$ cat src/rtl/fetch_stage_pkg.sv
// Shared constants and FSM encoding for the instruction fetch stage.
package fetch_stage_pkg;
  localparam int XLEN = 64;
  localparam int ILEN = 32;
  localparam logic [ILEN-1:0] NOP_WORD = 32'h0000_0013;

  typedef enum logic [1:0] {
    ST_RUN  = 2'd0,
    ST_HALT = 2'd1,
    ST_ERR  = 2'd2
  } fetch_state_t;
endpackage

$ cat src/rtl/fetch_stage_ifid_reg.sv
// IF/ID pipeline register: priority reset > bubble insert > hold > load.
module ifid_reg
  import fetch_stage_pkg::*;
#(
  parameter logic [XLEN-1:0] RESET_PC  = 64'h0,
  parameter logic [ILEN-1:0] NOP_INSTR = NOP_WORD
) (
  input  logic            clk,
  input  logic            reset,
  input  logic            hold,
  input  logic            bubble,
  input  logic [XLEN-1:0] bubble_pc,
  input  logic [XLEN-1:0] pc_in,
  input  logic [ILEN-1:0] instr_in,
  output logic [XLEN-1:0] pc,
  output logic [ILEN-1:0] instr,
  output logic            valid
);

  always_ff @(posedge clk) begin
    if (reset) begin
      pc    <= RESET_PC;
      instr <= NOP_INSTR;
      valid <= 1'b0;
    end else if (bubble) begin
      pc    <= bubble_pc;
      instr <= NOP_INSTR;
      valid <= 1'b0;
    end else if (!hold) begin
      pc    <= pc_in;
      instr <= instr_in;
      valid <= 1'b1;
    end
  end

endmodule

$ cat src/rtl/fetch_stage.sv
// Instruction fetch stage: PC register, RUN/HALT/ERR control and IF/ID register.
// Redirects beat stalls; a misaligned redirect locks the stage in ERR until reset.
module fetch_stage
  import fetch_stage_pkg::*;
#(
  parameter logic [XLEN-1:0] RESET_PC   = 64'h0,
  parameter logic [XLEN-1:0] IMEM_LIMIT = 64'd168,
  parameter logic [ILEN-1:0] NOP_INSTR  = NOP_WORD
) (
  input  logic            clk,
  input  logic            reset,
  input  logic            stall,
  input  logic            branch_taken,
  input  logic [XLEN-1:0] branch_target,
  output logic [XLEN-1:0] imem_addr,
  input  logic [ILEN-1:0] imem_instr,
  output logic [XLEN-1:0] ifid_pc,
  output logic [ILEN-1:0] ifid_instr,
  output logic            ifid_valid,
  output logic            fetch_err,
  output logic            halted,
  output logic [31:0]     fetch_count
);

  fetch_state_t    state, state_n;
  logic [XLEN-1:0] pc, pc_n, bubble_pc;
  logic            hold, bubble, count_inc;
  logic            target_ok;

  assign target_ok = (branch_target[1:0] == 2'b00);
  assign imem_addr = pc;
  assign fetch_err = (state == ST_ERR);
  assign halted    = (state == ST_HALT);

  always_ff @(posedge clk) begin
    if (reset) begin
      state       <= ST_RUN;
      pc          <= RESET_PC;
      fetch_count <= 32'd0;
    end else begin
      state <= state_n;
      pc    <= pc_n;
      if (count_inc) fetch_count <= fetch_count + 32'd1;
    end
  end

  always_comb begin
    state_n   = state;
    pc_n      = pc;
    hold      = 1'b0;
    bubble    = 1'b0;
    bubble_pc = pc;
    count_inc = 1'b0;
    case (state)
      ST_RUN, ST_HALT: begin
        if (branch_taken) begin
          bubble = 1'b1;
          if (target_ok) begin
            state_n   = ST_RUN;
            pc_n      = branch_target;
            bubble_pc = branch_target;
          end else begin
            state_n = ST_ERR;
          end
        end else if (state == ST_HALT) begin
          bubble = 1'b1;
        end else if (stall) begin
          hold = 1'b1;
        end else if (pc >= IMEM_LIMIT) begin
          // Past the end of instruction memory: park without capturing data.
          state_n = ST_HALT;
          bubble  = 1'b1;
        end else begin
          pc_n      = pc + 64'd4;
          count_inc = 1'b1;
        end
      end
      default: bubble = 1'b1;
    endcase
  end

  ifid_reg #(
    .RESET_PC (RESET_PC),
    .NOP_INSTR(NOP_INSTR)
  ) u_ifid (
    .clk      (clk),
    .reset    (reset),
    .hold     (hold),
    .bubble   (bubble),
    .bubble_pc(bubble_pc),
    .pc_in    (pc),
    .instr_in (imem_instr),
    .pc       (ifid_pc),
    .instr    (ifid_instr),
    .valid    (ifid_valid)
  );

endmodule

$ cat config.mk
export PLATFORM = ihp-sg13g2
export DESIGN_NAME = fetch_stage
export DESIGN_NICKNAME = d
export VERILOG_FILES = /design/src/rtl/fetch_stage_pkg.sv /design/src/rtl/fetch_stage_ifid_reg.sv /design/src/rtl/fetch_stage.sv
export SDC_FILE = /design/constraint.sdc
export NUM_CORES = 1
export LEC_CHECK = 0
export BUFFER_PORTS_ARGS = -buffer_cell sg13g2_buf_1
export CORE_MARGIN = 20
export CORE_UTILIZATION = 28
export CTS_CLUSTER_DIAMETER = 50
export CTS_CLUSTER_SIZE = 8
export DETAILED_ROUTE_END_ITERATION = 12
export HOLD_SLACK_MARGIN = 0.15
export REMOVE_ABC_BUFFERS = 1
export SLEW_MARGIN = 20
export SYNTH_ARGS = -nofsm -noshare
export SYNTH_HDL_FRONTEND = slang
export SYNTH_SLANG_ARGS = --single-unit
$ cat constraint.sdc
create_clock -name clk -period 1.67 [get_ports clk]
set_clock_uncertainty 0.15 [all_clocks]
set_input_delay 0.167 -clock clk [delete_from_list [all_inputs] [get_ports clk]]
set_output_delay 0.167 -clock clk [all_outputs]
set_load 0.01 [all_outputs]
==> flow_summary.ini <==
[timing]
setup_tns_ps = 0
fmax_mhz = 618
post-route-min-period_ps = 1620
rsz0062_at_grt = yes
max_slew_margin_pct = 90.3
slew_violations = 0
layout_setup_ws_ps = 51.1
fin_crit_sh_pct = 96.9
setup-violations-final = 0
hold_viol = 0
worstMarginPinSlew_ps = 242
hold_ws_ps = 147
drv_fanout = 1

[die]
rows = 65
taps = 0
core_region_area_um2 = 61700
die-width_um = 292
dieArea_um2 = 85000
start_util_pct = 28.7
num_io_pins = 295
die_h_um = 292

[global_route]
grt_overflow = 0
track_usage_pct = 7.85
antenna_found_initial = 0
grt_max_degree = 17
grt_pass1_wl_um = 75500
grt_pass1_vias = 9951

[synth]
ys_dominant_reg_cell = dfrbpq_1
synth_cells = 1019
synth-seq-cells = 195
seq_area_frac_synth_pct = 53.9
netlist_area_um2 = 17700
synth_cell_type_count = 30
ys_warn_count = 1
avgSynthCellArea_um2 = 17.4

[worst_setup_path]
worstReg2RegEnd = fetch_count[21]
required_ps = 1780
critical_path_class = flop to flop
crit_arrival_ps = 1730
worstSetupStartpointType = flop
crit_family = simple AND/OR/NAND/NOR gates
cpPeakStageDelay_ps = 250
path_max_fanout = 7
r2r_setup_slack_ps = 50
crit_path_start = imem_addr[34]
worstSetupEndpoint = fetch_count[21]
crit_buf_inv = 2
r2r-start = imem_addr[34]
cp_num_cells = 7
r2r_cells = 7
cp-end-kind = flop
worstPathCellList = nor4_1 -> and4_2 -> nand4_1 -> buf_4 -> buf_8 -> nor4_2 -> mux2_1
critical_path.slowest_cell = and4_2

[placement]
gp_congestion = 0.575
hpwlAfterDp_um = 40700
dpl_worst_slack_ps = -180
io_buffers = 294
placed_cells = 1609

[route]
dr.pass1.iters = 4
wl_metal4_um = 1330
vias = 9495
drt-initial-drc-count = 443
wl_metal2_um = 28100
vias_per_cell = 5.33
routedWlPerCell_um = 29.0
drc = 0
wl_metal3_um = 22200
drtAntennaViolNets = 0
wl_um = 51700
top_layer = Metal5

[clocking]
ctsLongestPathBuffers = 3
cts_tree = done
cts_made_buffers = 49
clock_sinks = 195
clock-root-buffer = buf_8
insertion_delay_ps = 390
clk_pin_slew_ps = 30
cts_max_level = 5

[final_layout]
area_delta_synth_final_pct = 46.5
n_antenna_cell = 0
layout-drive-gt1-share_pct = 8.93
num-nets-final = 1879
fillers = 3732
fin_util_pct = 42.1
stdcell_count = 1780

[outcome]
violations = fanout limit
run_status = finished, violations left

[power_and_ir_drop]
p_per_area_nw_per_um2 = 470
peakVddDrop_uv = 5190
leakagePower_nw = 2390

[hold_path]
hp-class = flop to flop

[job]
max_cap_viol_count = 0
-- cell usage after synthesis, types with 5 or more instances --
cell	count	area, um^2
and2_1	89	807
buf_1	56	406
nor2b_1	31	281
nor2_1	163	1180
a221oi_1	18	261
and4_1	5	72.6
mux2_1	87	1580
dfrbpq_1	195	9550
inv_1	20	109
o21ai_1	22	200
buf_4	12	174
nor3_1	118	1070
nand4_1	24	261
and3_1	6	76.2
nand2_1	32	232
nor4_1	29	316
buf_2	22	200
nand3_1	18	163
a21oi_1	50	454
-- where the power goes --
part / internal, mW / switching (mW)
clock: 2.85 / 1.54
sequential: 6.53 / 0.0712
combinational: 0.551 / 0.652
total: 9.93 / 2.26
-- registers in the layout (all words and copies together), names as in the netlist --
name,cells
u_ifid.instr,32
state,2
fetch_count,32
u_ifid.pc,64
u_ifid.valid,1
imem_addr,64
-- cells by family (layout without fill, tap and decap cells) --
kind of cell / Yosys count / in the layout / synth area share, %
AO/OA/AOI/OAI: 95 / 95 / 5.51
multiplexers: 87 / 87 / 8.91
flip-flops: 195 / 195 / 53.9
other: 1 / 195 / 0.0410
AND/OR/NAND/NOR: 528 / 528 / 26.2
buffers and inverters: 113 / 680 / 5.42
-- through the flow --
step           area (um^2)  power, mW
2_1_floorplan        18300       7.13
3_3_place_gp         22100       7.63
3_5_place_dp         22100       7.64
4_1_cts              25600       12.2
5_1_grt              26000       12.6
6_report             26000       12.2
-- metal layers --
layer   GRT usage (%)  up-vias
Metal3           12.1      181
Metal1              -     5002
Metal4          0.258        2
Metal5              0        -
Metal2           19.8     4310
-- layout by cell type (no fill, tap or decap), types with 2 or more instances in the layout --
| cell type | synthesis | final |
|---|---|---|
| a21o_1 | 4 | 4 |
| a21oi_1 | 50 | 48 |
| a21oi_2 | 0 | 2 |
| a221oi_1 | 18 | 18 |
| and2_1 | 89 | 88 |
| and3_1 | 6 | 5 |
| and4_1 | 5 | 2 |
| and4_2 | 0 | 3 |
| buf_1 | 56 | 448 |
| buf_16 | 0 | 16 |
| buf_2 | 22 | 20 |
| buf_4 | 12 | 20 |
| buf_8 | 3 | 44 |
| dfrbpq_1 | 195 | 193 |
| dfrbpq_2 | 0 | 2 |
| dlygate4sd3_1 | 0 | 109 |
| inv_1 | 20 | 23 |
| mux2_1 | 87 | 87 |
| nand2_1 | 32 | 32 |
| nand3_1 | 18 | 18 |
| nand4_1 | 24 | 24 |
| nor2_1 | 163 | 161 |
| nor2_2 | 0 | 2 |
| nor2b_1 | 31 | 31 |
| nor3_1 | 118 | 92 |
| nor3_2 | 1 | 27 |
| nor4_1 | 29 | 12 |
| nor4_2 | 3 | 20 |
| o21ai_1 | 22 | 22 |
| or2_1 | 4 | 4 |
| or3_1 | 2 | 2 |
| tiehi | 1 | 195 |
-- cell type report --
class | count | area [um^2] | share of cell area (%)
Clock buffer | 49 | 1500 | 5.79
Clock inverter | 3 | 16.3 | 0.0629
Inverter | 20 | 109 | 0.419
Multi-Input combinational cell | 710 | 7600 | 29.3
Sequential cell | 195 | 9560 | 36.8
Tie cell | 195 | 1420 | 5.45
Timing Repair Buffer | 608 | 5760 | 22.2
-- worst min-delay path, delay by kind of cell (launching register included) --
family | cells | cell delay (ps)
AO/OA/AOI/OAI | 1 | 50
flip-flops | 1 | 180
AND/OR/NAND/NOR | 1 | 30
-- worst min-delay path by stage --
stage / start / endpoint / cells after the start
6_report: u_ifid.pc[0] / u_ifid.pc[0] / 2
5_1_grt: imem_instr[19] / u_ifid.instr[19] / 4
4_1_cts: u_ifid.pc[1] / u_ifid.pc[1] / 2
3_5_place_dp: imem_addr[0] / imem_addr[0] / 1
3_3_place_gp: imem_addr[0] / imem_addr[0] / 1
2_1_floorplan: reset / fetch_count[29] / 1
-- timing repair --
item                                    in CTS  in global routing
hold buffers                               109                  0
endpoints found under the setup margin      72                 67
setup buffers                                2                  8
pin swaps                                    3                 12
resized for setup                           17                 47
gates cloned                                 0                  0
hold endpoints to repair                   175                  0
Power figures use the tool's default switching activity.
